[config.mk]
export PLATFORM = ihp-sg13g2
export DESIGN_NAME = fsm_driver
export DESIGN_NICKNAME = d
export VERILOG_FILES = /design/src/rtl/fsm_drv_pkg.sv /design/src/rtl/fsm_drv_timer.sv /design/src/rtl/fsm_driver.sv
export SDC_FILE = /design/constraint.sdc
export NUM_CORES = 1
export LEC_CHECK = 0
export ABC_AREA = 1
export BUFFER_PORTS_ARGS = -buffer_cell sg13g2_buf_2
export CORE_AREA = 18 18 83 86
export CTS_BUF_LIST = sg13g2_buf_4
export CTS_CLUSTER_DIAMETER = 50
export CTS_CLUSTER_SIZE = 5
export DETAILED_ROUTE_END_ITERATION = 16
export DIE_AREA = 0 0 101 104
export PLACE_DENSITY = 0.72
export SLEW_MARGIN = 25
export SYNTH_ARGS = -nofsm -noshare
export SYNTH_HDL_FRONTEND = slang
export SYNTH_SLANG_ARGS = --single-unit
[constraint.sdc]
create_clock -name clk -period 1.3 [get_ports clk]
set_clock_uncertainty 0.2 [all_clocks]
set_input_delay 0.39 -clock clk [delete_from_list [all_inputs] [get_ports clk]]
set_output_delay 0.39 -clock clk [all_outputs]
set_load 0.01 [all_outputs]
[src/rtl/fsm_drv_pkg.sv]
// Shared types and constants for the FSM driver and its timeout counter.
package fsm_drv_pkg;

    localparam int CMD_W = 3;
    localparam int TGT_W = 2;
    localparam int CNT_W = 8;

    typedef enum logic [2:0] {
        ST_IDLE    = 3'd0,
        ST_DRIVE   = 3'd1,
        ST_CONFIRM = 3'd2,
        ST_DONE    = 3'd3,
        ST_FAIL    = 3'd4
    } drv_state_t;

    // Command code presented to the driven FSM for a given target state.
    function automatic logic [CMD_W-1:0] cmd_for(input logic [TGT_W-1:0] tgt);
        return {1'b0, tgt};
    endfunction

endpackage

[src/rtl/fsm_drv_timer.sv]
// Saturating per-attempt cycle counter with synchronous clear and an expiry flag.
// The flag is raised during the last allowed cycle of an attempt, so an attempt
// lasts exactly TIMEOUT enabled cycles.
module fsm_drv_timer
    import fsm_drv_pkg::*;
#(
    parameter int TIMEOUT = 8
) (
    input  logic clk,
    input  logic rst_n,
    input  logic clear,
    input  logic enable,
    output logic expired
);

    localparam logic [CNT_W-1:0] LIMIT = CNT_W'(TIMEOUT);
    localparam logic [CNT_W-1:0] LAST  = CNT_W'(TIMEOUT - 1);

    logic [CNT_W-1:0] count_q;
    logic [CNT_W-1:0] count_d;

    // Clear wins over counting; counting stops at LIMIT so the value never wraps.
    always_comb begin
        count_d = count_q;
        if (clear) begin
            count_d = '0;
        end else if (enable && (count_q < LIMIT)) begin
            count_d = count_q + CNT_W'(1);
        end
    end

    assign expired = enable && (count_q >= LAST);

    // Counter register.
    always_ff @(posedge clk or negedge rst_n) begin
        if (!rst_n) begin
            count_q <= '0;
        end else begin
            count_q <= count_d;
        end
    end

endmodule

[src/rtl/fsm_driver.sv]
// Drives an external FSM towards a requested state, confirms it over two
// matching cycles, and retries a bounded number of times before giving up.
module fsm_driver
    import fsm_drv_pkg::*;
#(
    parameter int TIMEOUT   = 8,
    parameter int MAX_RETRY = 2
) (
    input  logic             clk,
    input  logic             rst_n,
    input  logic             start,
    input  logic [TGT_W-1:0] target_state,
    input  logic             abort,
    input  logic [CMD_W-1:0] fsm_out,
    output logic [CMD_W-1:0] user_input,
    output logic             busy,
    output logic             done,
    output logic             error
);

    localparam logic [CNT_W-1:0] RETRY_LIMIT = CNT_W'(MAX_RETRY);

    drv_state_t       state_q, state_d;
    logic [TGT_W-1:0] tgt_q, tgt_d;
    logic [CNT_W-1:0] retry_q, retry_d;
    logic [CMD_W-1:0] user_input_q, user_input_d;
    logic             busy_q, busy_d;
    logic             done_q, done_d;
    logic             error_q, error_d;

    logic             timer_clear;
    logic             timer_en;
    logic             timer_expired;
    logic             match;

    assign match = (fsm_out == cmd_for(tgt_q));

    fsm_drv_timer #(
        .TIMEOUT (TIMEOUT)
    ) u_timer (
        .clk     (clk),
        .rst_n   (rst_n),
        .clear   (timer_clear),
        .enable  (timer_en),
        .expired (timer_expired)
    );

    // Next-state logic; abort overrides everything, and a match beats a timeout
    // that lands on the same cycle. Outputs are derived from the next state so
    // they can be registered alongside it.
    always_comb begin
        state_d     = state_q;
        tgt_d       = tgt_q;
        retry_d     = retry_q;
        timer_clear = 1'b0;
        timer_en    = 1'b0;

        case (state_q)
            ST_IDLE: begin
                timer_clear = 1'b1;
                if (start) begin
                    tgt_d   = target_state;
                    retry_d = '0;
                    state_d = ST_DRIVE;
                end
            end
            ST_DRIVE: begin
                timer_en = 1'b1;
                if (abort) begin
                    state_d = ST_IDLE;
                end else if (match) begin
                    state_d = ST_CONFIRM;
                end else if (timer_expired) begin
                    if (retry_q < RETRY_LIMIT) begin
                        retry_d     = retry_q + CNT_W'(1);
                        timer_clear = 1'b1;
                    end else begin
                        state_d = ST_FAIL;
                    end
                end
            end
            ST_CONFIRM: begin
                if (abort) begin
                    state_d = ST_IDLE;
                end else if (match) begin
                    state_d = ST_DONE;
                end else begin
                    state_d = ST_DRIVE;
                end
            end
            ST_DONE:  state_d = ST_IDLE;
            ST_FAIL:  state_d = ST_IDLE;
            default:  state_d = ST_IDLE;
        endcase

        user_input_d = ((state_d == ST_DRIVE) || (state_d == ST_CONFIRM))
                       ? cmd_for(tgt_d) : '0;
        busy_d       = (state_d != ST_IDLE);
        done_d       = (state_d == ST_DONE);
        error_d      = (state_d == ST_FAIL);
    end

    // State, captured target, retry count and registered outputs.
    always_ff @(posedge clk or negedge rst_n) begin
        if (!rst_n) begin
            state_q      <= ST_IDLE;
            tgt_q        <= '0;
            retry_q      <= '0;
            user_input_q <= '0;
            busy_q       <= 1'b0;
            done_q       <= 1'b0;
            error_q      <= 1'b0;
        end else begin
            state_q      <= state_d;
            tgt_q        <= tgt_d;
            retry_q      <= retry_d;
            user_input_q <= user_input_d;
            busy_q       <= busy_d;
            done_q       <= done_d;
            error_q      <= error_d;
        end
    end

    assign user_input = user_input_q;
    assign busy       = busy_q;
    assign done       = done_q;
    assign error      = error_q;

endmodule
# Word-level counts from Yosys, hierarchy flattened
# Cells that the tools add are included.
# Widths: inputs -> output; s select.
# totals
reg_bits	26
latchBits	0
ramBits	0
rom_bits	0
in_bits	9
output_inout_bits	6
elab_cells	58
n_memories	0
# op_classes
addsub	2
mul	0
div	0
magnitude_cmp	3
eq_ne	12
n_shift	0
mux	25
bitwise_logic	0
n_reduce_logical	8
# ops
op	count
$mux 8	7
$add 8x1->8 const B	2
$pmux 8 s2	1
$mux 3	5
$mux 2	5
$ne 2x2->1 const B	5
$eq 3x2->1 const B	3
$pmux 3 s3	1
$ge 8x3->1 const B	1
$lt 8x2->1 const B	1
$lt 8x4->1 const B	1
$eq 3x1->1 const B	2
$reduce_and 6->1	1
$mux 1	5
$reduce_bool 2->1	2
$eq 3x2->1	1
$eq 3x3->1 const B	1
$logic_not 3->1	1
$reduce_bool 3->1	1
$logic_and 1x1->1	2
$pmux 1 s2	1
$logic_or 1x1->1	1

# Depth between registers and ports, before layout
# Gate-level depths: netlist (run 1).
# depth
ltp_word	10
ltp_mapped	9
ltp_nobuf	9

# Cells and area by module
# A second synthesis (run 1) with hierarchy kept.
# hier_totals
cells_unflattened	135
area_unflattened_um2	2148.2
# modules_own_cells
mod	n_inst	cells_per_inst	area_per_inst_um2	seq_area_each_um2
fsm_driver	1	91	1451.5	832.8
fsm_drv_timer	1	44	696.7	391.9

# Worst setup path before layout (run 1)
# No wires, ideal clock.
# synth_timing
kind	input to register
start	in fsm_out[0]
end	reg retry_q[0]
setup_ps	120
arrival_time_ps	878
required_ps	980
setup_slack_ps	103
stages	6
path_buffers	0
cell_sequence	xnor2_1 -> nand3_1 -> nand3_1 -> nor2_2 -> nor2_1 -> nor2_1
# synth_between
elab_chain_len	3
# synth_rtl
element	line	source
start: declaration	fsm_driver.sv:14	input logic [CMD_W-1:0] fsm_out,
$eq 3x2->1	fsm_driver.sv:36	assign match = (fsm_out == cmd_for(tgt_q));
$ne 2x2->1 (no source line)	n/a	
$reduce_and 6->1 (no source line)	n/a	
end signal: assignment	fsm_driver.sv:116	retry_q <= retry_d;
end: declaration	fsm_driver.sv:25	logic [CNT_W-1:0] retry_q, retry_d;
# Every way passes these cells.
# A chain may end at the register's enable or synchronous reset.

==> reports/metrics.yaml, run 1 <==
p_per_area_mw_per_mm2: 786
maxCapViolCount: 0
arrival_ns: 1.03
initial_utilization_pct: 50.1
final_cell_count_no_fill: 150
hold_class: "reg -> reg"
diodes: 0
setup_viol: 0
fin_area_sq_mm: 0.00234
viasPerCell: 5.41
portBuffers: 13
cpMostUsedCell: "nand2_2"
cts_max_level: 2
path_depth: 9
ys.flop_type: "dfrbpq_1"
cp_max_fo: 4
regArea_sq_mm: 0.00122
wl_per_cell_um: 18.7
synth.yosys.seq_area_share_pct: 59.1
peakVddDrop_mv: 5.55
slowest_delay_ns: 0.22
r2r-end: "user_input[0]$_DFF_PN0_"
fp.dieH_um: 104
drv_fanout: 0
hold_viol_final: 0
globalplace.congestion: 0.527
critPathBufInv: 1
num_vias: 812
leakage_nw: 123
required_ns: 1.17
fmax_mhz: 856
die_w_um: 101
wl_metal4_um: 26
multiInputGateArea_sq_um: 731
startpoint_type: "flip-flop"
yosysUniqueCellTypes: 24
drive_gt1_share_pct: 24.7
crit_family: "simple AND/OR/NAND/NOR gates"
place_ws_ns: -0.0419
totalPowerFinal_mw: 1.84
grt_pass1_wl_mm: 4.98
syn_area_per_cell_sq_um: 16.8
metal3_length_mm: 1.21
gr-total-overflow: 0
dpl_cell_area_sq_mm: 0.00225
setup_tns_ns: 0
crit_end: "user_input[0]$_DFF_PN0_"
cts_buffer_depth: 2
postCtsSetupBuffers: 0
io_pins: 15
postRouteAntennaNets: 0
critPathLaunch: "error$_DFF_PN0_"
worstMarginPinSlew_ns: 0.165
clkLatencyLatePin_ns: 0.19
core_sq_mm: 0.00413
grt_pass1_vias: 873
cp-end-kind: "flip-flop"
maxSlewViolCount: 0
worst-r2r-setup-slack_ns: 0.13
highest_layer: "Metal4"
yosysWarningCount: 1
slew_headroom_pct: 93.4
slowest_stage: "dfrbpq_1"
path_class: "reg -> reg"
grt_use_total_pct: 4.32
reg2reg_depth: 9
grt_antenna_before_repair: 0
whs_ns: 0.0768
clk_pin_slew_ns: 0.05
cts_tree: "built"
cts_root_buffer: "buf_4"
drt_iter0_markers: 36
n_tap_cell: 0
grt_max_degree: 9
ctsHoldBuffers: 0
fin_nets: 158
drc: 0
first_pass_iters: 3
syn-instance-count: 123
metal2_length_mm: 1.56
cts_buffers: 5
fillers: 226
syn-cell-area_sq_mm: 0.00207
wirelength_mm: 2.80
final_core_util_pct: 56.7
rsz0062_at_grt: "no"
ys_seq_elements: 25
num_rows: 17
status: "complete, no violations"
rr_startpoint: "error$_DFF_PN0_"
cp_cell_sequence: "nor2_2, nand2_2, inv_2, nand2_1, nor2_1, nand2_2, nand2_2, nand2_2, a21oi_1"
fin_ws_ns: 0.132
dieArea_sq_mm: 0.0105
synth.net_count: 132
dpl.hpwl_mm: 2.20
fin_crit_sh_pct: 89.8
clock_sinks: 25
dp.cells: 142
area_delta_synth_final_pct: 13.0
fin_crit_ns: 1.17
cts-resized-gates: 0
## worst min-delay path by stage
stage                     cells past startpoint                      startpoint  slack (ns)                              to
after floorplan                               2          retry_q[4]$_DFFE_PN0P_        0.05          retry_q[4]$_DFFE_PN0P_
after global placement                        2  u_timer.count_q[6]$_DFFE_PN0P_        0.06  u_timer.count_q[6]$_DFFE_PN0P_
after detailed placement                      2          retry_q[4]$_DFFE_PN0P_        0.07          retry_q[4]$_DFFE_PN0P_
after CTS                                     2  u_timer.count_q[5]$_DFFE_PN0P_        0.08  u_timer.count_q[5]$_DFFE_PN0P_
after global routing                          1          retry_q[3]$_DFFE_PN0P_         0.1          retry_q[3]$_DFFE_PN0P_
final                                         2  u_timer.count_q[6]$_DFFE_PN0P_        0.08  u_timer.count_q[6]$_DFFE_PN0P_
## report_power, final
part	switching [mW]	internal [mW]
sequential	0.0389	1.18
clock	0.158	0.149
combinational	0.186	0.127
## final cells by class
type | instances | area share (%)
multi-input combinational | 78 | 31.2
clock buffer | 5 | 3.10
clock inverter | 3 | 0.697
tie | 1 | 0.310
sequential | 25 | 52.3
timing repair buffer | 20 | 8.06
inverter | 18 | 4.34
## worst reg2reg max path, delay by kind of cell (launching register included)
family,cells,stage delay (ns)
and+or+nand+nor,7,0.51
buffers and inverters,1,0.05
DFF,1,0.22
AOI/OAI and AO/OA,1,0.07
## layer usage
layer | global-route usage (%) | vias to the layer above
Metal5 | 0 | -
Metal4 | 0 | 0
Metal3 | 6.50 | 4
Metal2 | 11.5 | 351
Metal1 | - | 457
## logic make-up (layout without fill, tap and decap cells)
| logic type | after synthesis | count (layout) | synth area share (%) |
|---|---|---|---|
| flip-flops | 25 | 25 | 59.1 |
| AND/OR/NAND/NOR | 67 | 67 | 29.0 |
| XOR/XNOR | 4 | 4 | 2.80 |
| other | 1 | 1 | 0.350 |
| AO/OA/AOI/OAI | 7 | 7 | 3.50 |
| buffers and inverters | 19 | 46 | 5.25 |
## sequential cells by signal, indices dropped and copies added (netlist names)
register         cells
retry_q              8
error                1
user_input           2
done                 1
u_timer.count_q      8
busy                 1
tgt_q                2
state_q              2
## synth_stat cells, drive strengths merged (2+ instances only)
cell / number / area [sq um]
nor2: 16 / 127
nand2b: 4 / 36.3
nor2b: 6 / 58.1
a21oi: 4 / 36.3
xor2: 2 / 29.0
nor3: 8 / 87.1
nand3: 6 / 54.4
nand2: 22 / 189
dfrbpq: 25 / 1220
and2: 3 / 27.2
inv: 18 / 102
xnor2: 2 / 29.0
## cell usage in the layout, fill, tap and decap left out, drive strengths merged
cell / count
o21ai: 1
a21oi: 4
nor4: 1
buf: 25
inv: 21
tielo: 1
nor2: 16
nor3: 8
dfrbpq: 25
and2: 3
xor2: 2
xnor2: 2
nand3: 6
nand2: 22
a21o: 1
nor2b: 6
a221oi: 1
nand4: 1
nand2b: 4
Power figures use the tool's default switching activity.
==> inputs of run 2 (changes only) <==
--- a/config.mk
+++ b/config.mk
@@ -7,13 +7,12 @@
 export LEC_CHECK = 0
 export ABC_AREA = 1
 export BUFFER_PORTS_ARGS = -buffer_cell sg13g2_buf_2
-export CORE_AREA = 18 18 83 86
-export CTS_BUF_LIST = sg13g2_buf_4
-export CTS_CLUSTER_DIAMETER = 50
+export CORE_AREA = 18 18 81 84
+export CTS_CLUSTER_DIAMETER = 200
 export CTS_CLUSTER_SIZE = 5
 export DETAILED_ROUTE_END_ITERATION = 16
-export DIE_AREA = 0 0 101 104
-export PLACE_DENSITY = 0.72
+export DIE_AREA = 0 0 99 102
+export PLACE_DENSITY = 0.76
 export SLEW_MARGIN = 25
 export SYNTH_ARGS = -nofsm -noshare
 export SYNTH_HDL_FRONTEND = slang
==> run 2 against run 1 <==
Against the previous run:
- worst setup slack got worse by 0.012 ns
- sequential power about the same
- largest cell class unchanged
- routed wire length grew 1.5%
- total power is 4.0% lower
- highest routed layer unchanged
- utilization grew 0.84 points
- critical path type unchanged
- critical endpoint is now user_input[1]$_DFF_PN0_
- register-to-register slack hardly changed
- sequential share of layout area up 0.82 points
- design area decreased by 1.5%
- worst hold slack improved by 0.0077 ns
- final cell count did not move
- non-clock buffer count stayed put
==> reports/metrics.yaml, run 2 (same netlist as run 1, synthesis figures left out) <==
cts-resized-gates: 0
seqPwrFrac_pct: 68.7
die_w_um: 99
postRouteAntennaNets: 0
netSwitchingFraction_pct: 21.6
grt_pass1_wl_mm: 5.02
portBuffers: 13
clockPowerShare_pct: 13.5
dieArea_sq_mm: 0.0101
core_sq_mm: 0.00401
ctsHoldBuffers: 0
globalplace.congestion: 0.508
grt_pass1_vias: 874
num_vias: 815
postCtsSetupBuffers: 0
layout_commonest_cell: "dfrbpq_1"
dpl_cell_area_sq_mm: 0.00224
startpoint_type: "flip-flop"
cp-end-kind: "flip-flop"
p_comb_share_pct: 17.9
clkLatencyLatePin_ns: 0.21
cts_buffers: 5
num_rows: 17
wl_metal4_um: 61
cts_max_level: 2
leakage_nw: 118
area_delta_synth_final_pct: 11.3
maxSlewViolCount: 0
gr-total-overflow: 0
worstMarginPinSlew_ns: 0.182
initial_utilization_pct: 51.7
fin_crit_ns: 1.18
setup_viol: 0
power_switching_mw: 0.382
metal3_length_mm: 1.19
n_tap_cell: 0
diodes: 0
metal2_length_mm: 1.60
maxCapViolCount: 0
viasPerCell: 5.43
wl_per_cell_um: 19.0
clock_sinks: 25
fillers: 212
path_class: "reg -> reg"
hold_viol_final: 0
reg_top3: "retry_q (8), u_timer.count_q (8)"
place_ws_ns: -0.0552
wirelength_mm: 2.84
slew_headroom_pct: 92.7
fin_area_sq_mm: 0.00231
cts_buffer_depth: 2
io_pins: 15
drv_fanout: 0
cts_tree: "built"
fin_nets: 158
rsz0062_at_grt: "no"
p_per_area_mw_per_mm2: 767
clk_pin_slew_ns: 0.07
internal_power_mw: 1.39
cts_root_buffer: "buf_2"
drive_gt1_share_pct: 24.7
cp_max_fo: 4
dpl.hpwl_mm: 2.24
fin_ws_ns: 0.120
fmax_mhz: 848
first_pass_iters: 4
grt_antenna_before_repair: 0
final_cell_mix: "25 x dfrbpq_1, 20 x buf_2, 19 x inv_1"
fin_crit_sh_pct: 90.7
final_cell_count_no_fill: 150
arrival_ns: 1.07
drt_iter0_markers: 28
required_ns: 1.19
peakVddDrop_mv: 5.86
status: "complete, no violations"
dp.cells: 142
drc: 0
grt_max_degree: 9
fp.dieH_um: 102
grt_use_total_pct: 4.71
hold_class: "reg -> reg"
## run 2: through the flow
step	total power [mW]	setup TNS [ns]	hold WS, ns	util, %
floorplan	1.45	0	0.0490	-
global placement	1.54	-0.0421	0.0640	56.0
detailed placement	1.55	-0.513	0.0687	56.0
CTS	1.78	0	0.0890	57.5
global route	1.86	0	0.104	57.5
finish	1.77	0	0.0846	57.5
## run 2: area by class of cell
type,instances,area [sq um],share of cell area (%)
clock inverter,3,16.3,0.708
timing repair buffer,20,180,7.79
inverter,18,102,4.41
multi-input combinational,78,731,31.7
clock buffer,5,45.4,1.97
tie,1,7.26,0.315
sequential,25,1220,53.1
## run 2: final timing paths
kind,start,endpoint,slack (ns),depth (start not counted)
worst min register to register,retry_q[4]$_DFFE_PN0P_,retry_q[4]$_DFFE_PN0P_,0.08,2
max in group asynchronous,rst_n,retry_q[2]$_DFFE_PN0P_,0.48,2
min in group asynchronous,rst_n,tgt_q[0]$_DFF_PN0_,0.22,1
worst max register to register,error$_DFF_PN0_,user_input[1]$_DFF_PN0_,0.12,9
worst min-delay path,retry_q[4]$_DFFE_PN0P_,retry_q[4]$_DFFE_PN0P_,0.08,2
worst max-delay path,error$_DFF_PN0_,user_input[1]$_DFF_PN0_,0.12,9
## run 2: per-layer routing
layer	global-route usage (%)	share of wire, %	vias up
Metal5	0	0	-
Metal4	0	2.1	0
Metal3	6.65	42	9
Metal2	12.8	56	352
Metal1	-	-	454
## run 2: critical path, stage by stage (launching register included)
cell      delay (ns)
dfrbpq_1        0.22
nor2_2          0.09
nand2_2         0.09
inv_2           0.05
nand2_1         0.06
nor2_1          0.11
nand2_2         0.06
nand2_2         0.05
nand2_2         0.06
a21oi_1         0.07
## run 2: power by group through the flow
stage	sequential (mW)	clock, mW	combinational, mW
after global placement	1.23	0	0.306
final	1.21	0.238	0.316
after floorplan	1.24	0	0.211
after CTS	1.21	0.249	0.320
after detailed placement	1.23	0	0.318
after global routing	1.22	0.290	0.354
==> inputs of run 3 (changes only) <==
--- a/config.mk
+++ b/config.mk
@@ -5,14 +5,13 @@
 export SDC_FILE = /design/constraint.sdc
 export NUM_CORES = 1
 export LEC_CHECK = 0
-export ABC_AREA = 1
 export BUFFER_PORTS_ARGS = -buffer_cell sg13g2_buf_2
-export CORE_AREA = 18 18 81 84
+export CORE_AREA = 18 18 82 85
 export CTS_CLUSTER_DIAMETER = 200
 export CTS_CLUSTER_SIZE = 5
 export DETAILED_ROUTE_END_ITERATION = 16
-export DIE_AREA = 0 0 99 102
-export PLACE_DENSITY = 0.76
+export DIE_AREA = 0 0 100 103
+export PLACE_DENSITY = 0.77
 export SLEW_MARGIN = 25
 export SYNTH_ARGS = -nofsm -noshare
 export SYNTH_HDL_FRONTEND = slang
==> run 3 against run 2 <==
Against the previous run:
- clock-buffer cell count unchanged
- synthesized cell count down 1.6%
- die area up 2.0%
- first-iteration DRC count rose to 2.6 times the previous value
- combinational power up 22%
- via count up 19%
- clock power down 2%
- highest routed layer unchanged
- largest power group unchanged
- worst setup slack worse by 0.11 ns
- critical path type unchanged
- utilization up 4.6 points
- register-to-register slack worse by 0.11 ns
- critical path depth down 4
- flip-flop and latch count unchanged
==> reports/metrics.yaml, run 3 <==
status: "complete, no violations"
fmax_mhz: 778
io_pins: 15
die_w_um: 100
grt_max_degree: 9
hp-start: "retry_q[2]$_DFFE_PN0P_"
drc: 0
critPathBufInv: 1
clk_pin_slew_ns: 0.07
reg2reg_depth: 5
postRouteAntennaNets: 0
startpoint_type: "flip-flop"
fin_crit_ns: 1.28
worst-r2r-setup-slack_ns: 0.02
grt_antenna_before_repair: 0
n_tap_cell: 0
cp_cell_sequence: "nor4_2, nand3_1, buf_2, a21o_1, a22oi_1"
yosysUniqueCellTypes: 31
num_vias: 972
fin_ws_ns: 0.0151
rsz0062_at_grt: "yes"
syn-instance-count: 121
drive_gt1_share_pct: 22.4
fp.dieH_um: 103
dpl.hpwl_mm: 2.75
grt_use_total_pct: 5.11
cts_tree: "built"
synth.net_count: 130
portBuffers: 13
maxSlewViolCount: 0
wl_metal4_um: 194
hold_path_depth: 1
hold_viol_final: 0
synth_top_area_cell: "dfrbpq_1"
viasPerCell: 6.04
final_cell_mix: "22 x dfrbpq_1, 22 x buf_2, 20 x buf_1"
maxCapViolCount: 0
syn-cell-area_sq_mm: 0.00217
gr-total-overflow: 0
grt_pass1_wl_mm: 5.77
globalplace.congestion: 0.450
synthTopCellsByArea: "dfrbpq_1 56%, nor3_1 4.2%, inv_1 3.8%, a221oi_1 3.3%, and2_1 3.3%"
metal3_length_mm: 1.34
rr_startpoint: "u_timer.count_q[7]$_DFFE_PN0P_"
fin_nets: 169
highest_layer: "Metal4"
cts_buffers: 5
final_cell_count_no_fill: 161
area_delta_synth_final_pct: 16.3
syn_area_per_cell_sq_um: 18.0
leakage_nw: 112
core_sq_mm: 0.00407
synth_commonest_cells: "25 x dfrbpq_1, 15 x inv_1, 10 x nor3_1"
cp-end-kind: "flip-flop"
required_ns: 1.17
drt_iter0_markers: 72
slowest_stage: "nor4_2"
worstMarginPinSlew_ns: 0.261
crit_family: "simple AND/OR/NAND/NOR gates"
slew_headroom_pct: 89.6
hold_class: "reg -> reg"
first_pass_iters: 4
wirelength_mm: 3.48
final_core_util_pct: 62.1
setup_viol: 0
place_ws_ns: -0.0895
synth.yosys.seq_area_share_pct: 56.3
grt_pass1_vias: 961
yosysWarningCount: 1
cts_max_level: 2
peakVddDrop_mv: 6.98
num_rows: 17
slowest_delay_ns: 0.22
synth_top_area_share_pct: 56.3
ctsHoldBuffers: 0
reg_top3: "retry_q (8), u_timer.count_q (8)"
critPathLaunch: "u_timer.count_q[7]$_DFFE_PN0P_"
ys.flop_type: "dfrbpq_1"
clock_sinks: 25
p_per_area_mw_per_mm2: 737
diodes: 0
path_class: "reg -> reg"
cts_root_buffer: "buf_2"
arrival_ns: 1.16
clkLatencyLatePin_ns: 0.20
metal2_length_mm: 1.95
fin_crit_sh_pct: 98.8
ys_seq_elements: 25
path_depth: 5
wl_per_cell_um: 21.6
cts_buffer_depth: 2
whs_ns: 0.0857
cp_max_fo: 4
initial_utilization_pct: 53.4
dp.cells: 148
synth_most_common_cell: "dfrbpq_1"
dieArea_sq_mm: 0.0103
drv_fanout: 0
run 3: path summary, 6_finish.rpt:
kind / endpoint
max: retry_q[0]$_DFFE_PN0P_
min: retry_q[2]$_DFFE_PN0P_
max reg2reg: retry_q[0]$_DFFE_PN0P_
min reg2reg: retry_q[2]$_DFFE_PN0P_
max in group asynchronous: tgt_q[1]$_DFF_PN0_
min in group asynchronous: u_timer.count_q[2]$_DFFE_PN0P_
run 3: timing repair:
| action | in CTS | in global routing |
|---|---|---|
| setup buffers | 0 | 5 |
| endpoints found under the setup margin | 1 | 13 |
| resized for setup | 1 | 9 |
| pin swaps | 0 | 8 |
run 3: cells by family (layout without fill, tap and decap cells):
kind of cell,count (synthesis),count (layout),synth area share (%)
compound gates,15,15,7.76
mux,2,2,1.67
simple gates,53,53,24.0
flops,25,25,56.3
other cells,1,1,0.334
buf+inv,21,61,7.26
xor+xnor,4,4,2.67
run 3: per-stage QoR:
| stage | total power [mW] | instance area [sq um] | TNS (ns) |
|---|---|---|---|
| floorplan | 1.50 | 2170 | 0 |
| global placement | 1.61 | 2370 | -0.604 |
| detailed placement | 1.63 | 2370 | -0.902 |
| CTS | 1.85 | 2450 | 0 |
| global route | 1.96 | 2530 | -0.266 |
| finish | 1.86 | 2530 | 0 |
run 3: metal layers:
metal	global-route usage (%)	up-vias
Metal2	14.5	428
Metal3	6.34	34
Metal4	0.461	0
Metal5	0	-
Metal1	-	510
run 3: final cells by class:
| type | instances | area, sq um |
|---|---|---|
| multi-input cells | 74 | 833 |
| fillers | 194 | 1540 |
| clock inverters | 3 | 16.3 |
| flip-flops and latches | 25 | 1230 |
| inverters | 15 | 81.6 |
| clock buffers | 5 | 45.4 |
| tie cells | 1 | 7.26 |
| repair buffers | 38 | 314 |
run 3: worst register-to-register path, delay by kind of cell, from the launching register on:
family	cells	stage delay, ns
simple gates	2	0.41
flops	1	0.21
compound gates	2	0.19
buf+inv	1	0.14
run 3: where the power goes:
group | internal [mW] | total [mW] | switching (mW)
Clock | 0.0840 | 0.234 | 0.150
Combinational | 0.179 | 0.387 | 0.208
Sequential | 1.19 | 1.24 | 0.0543
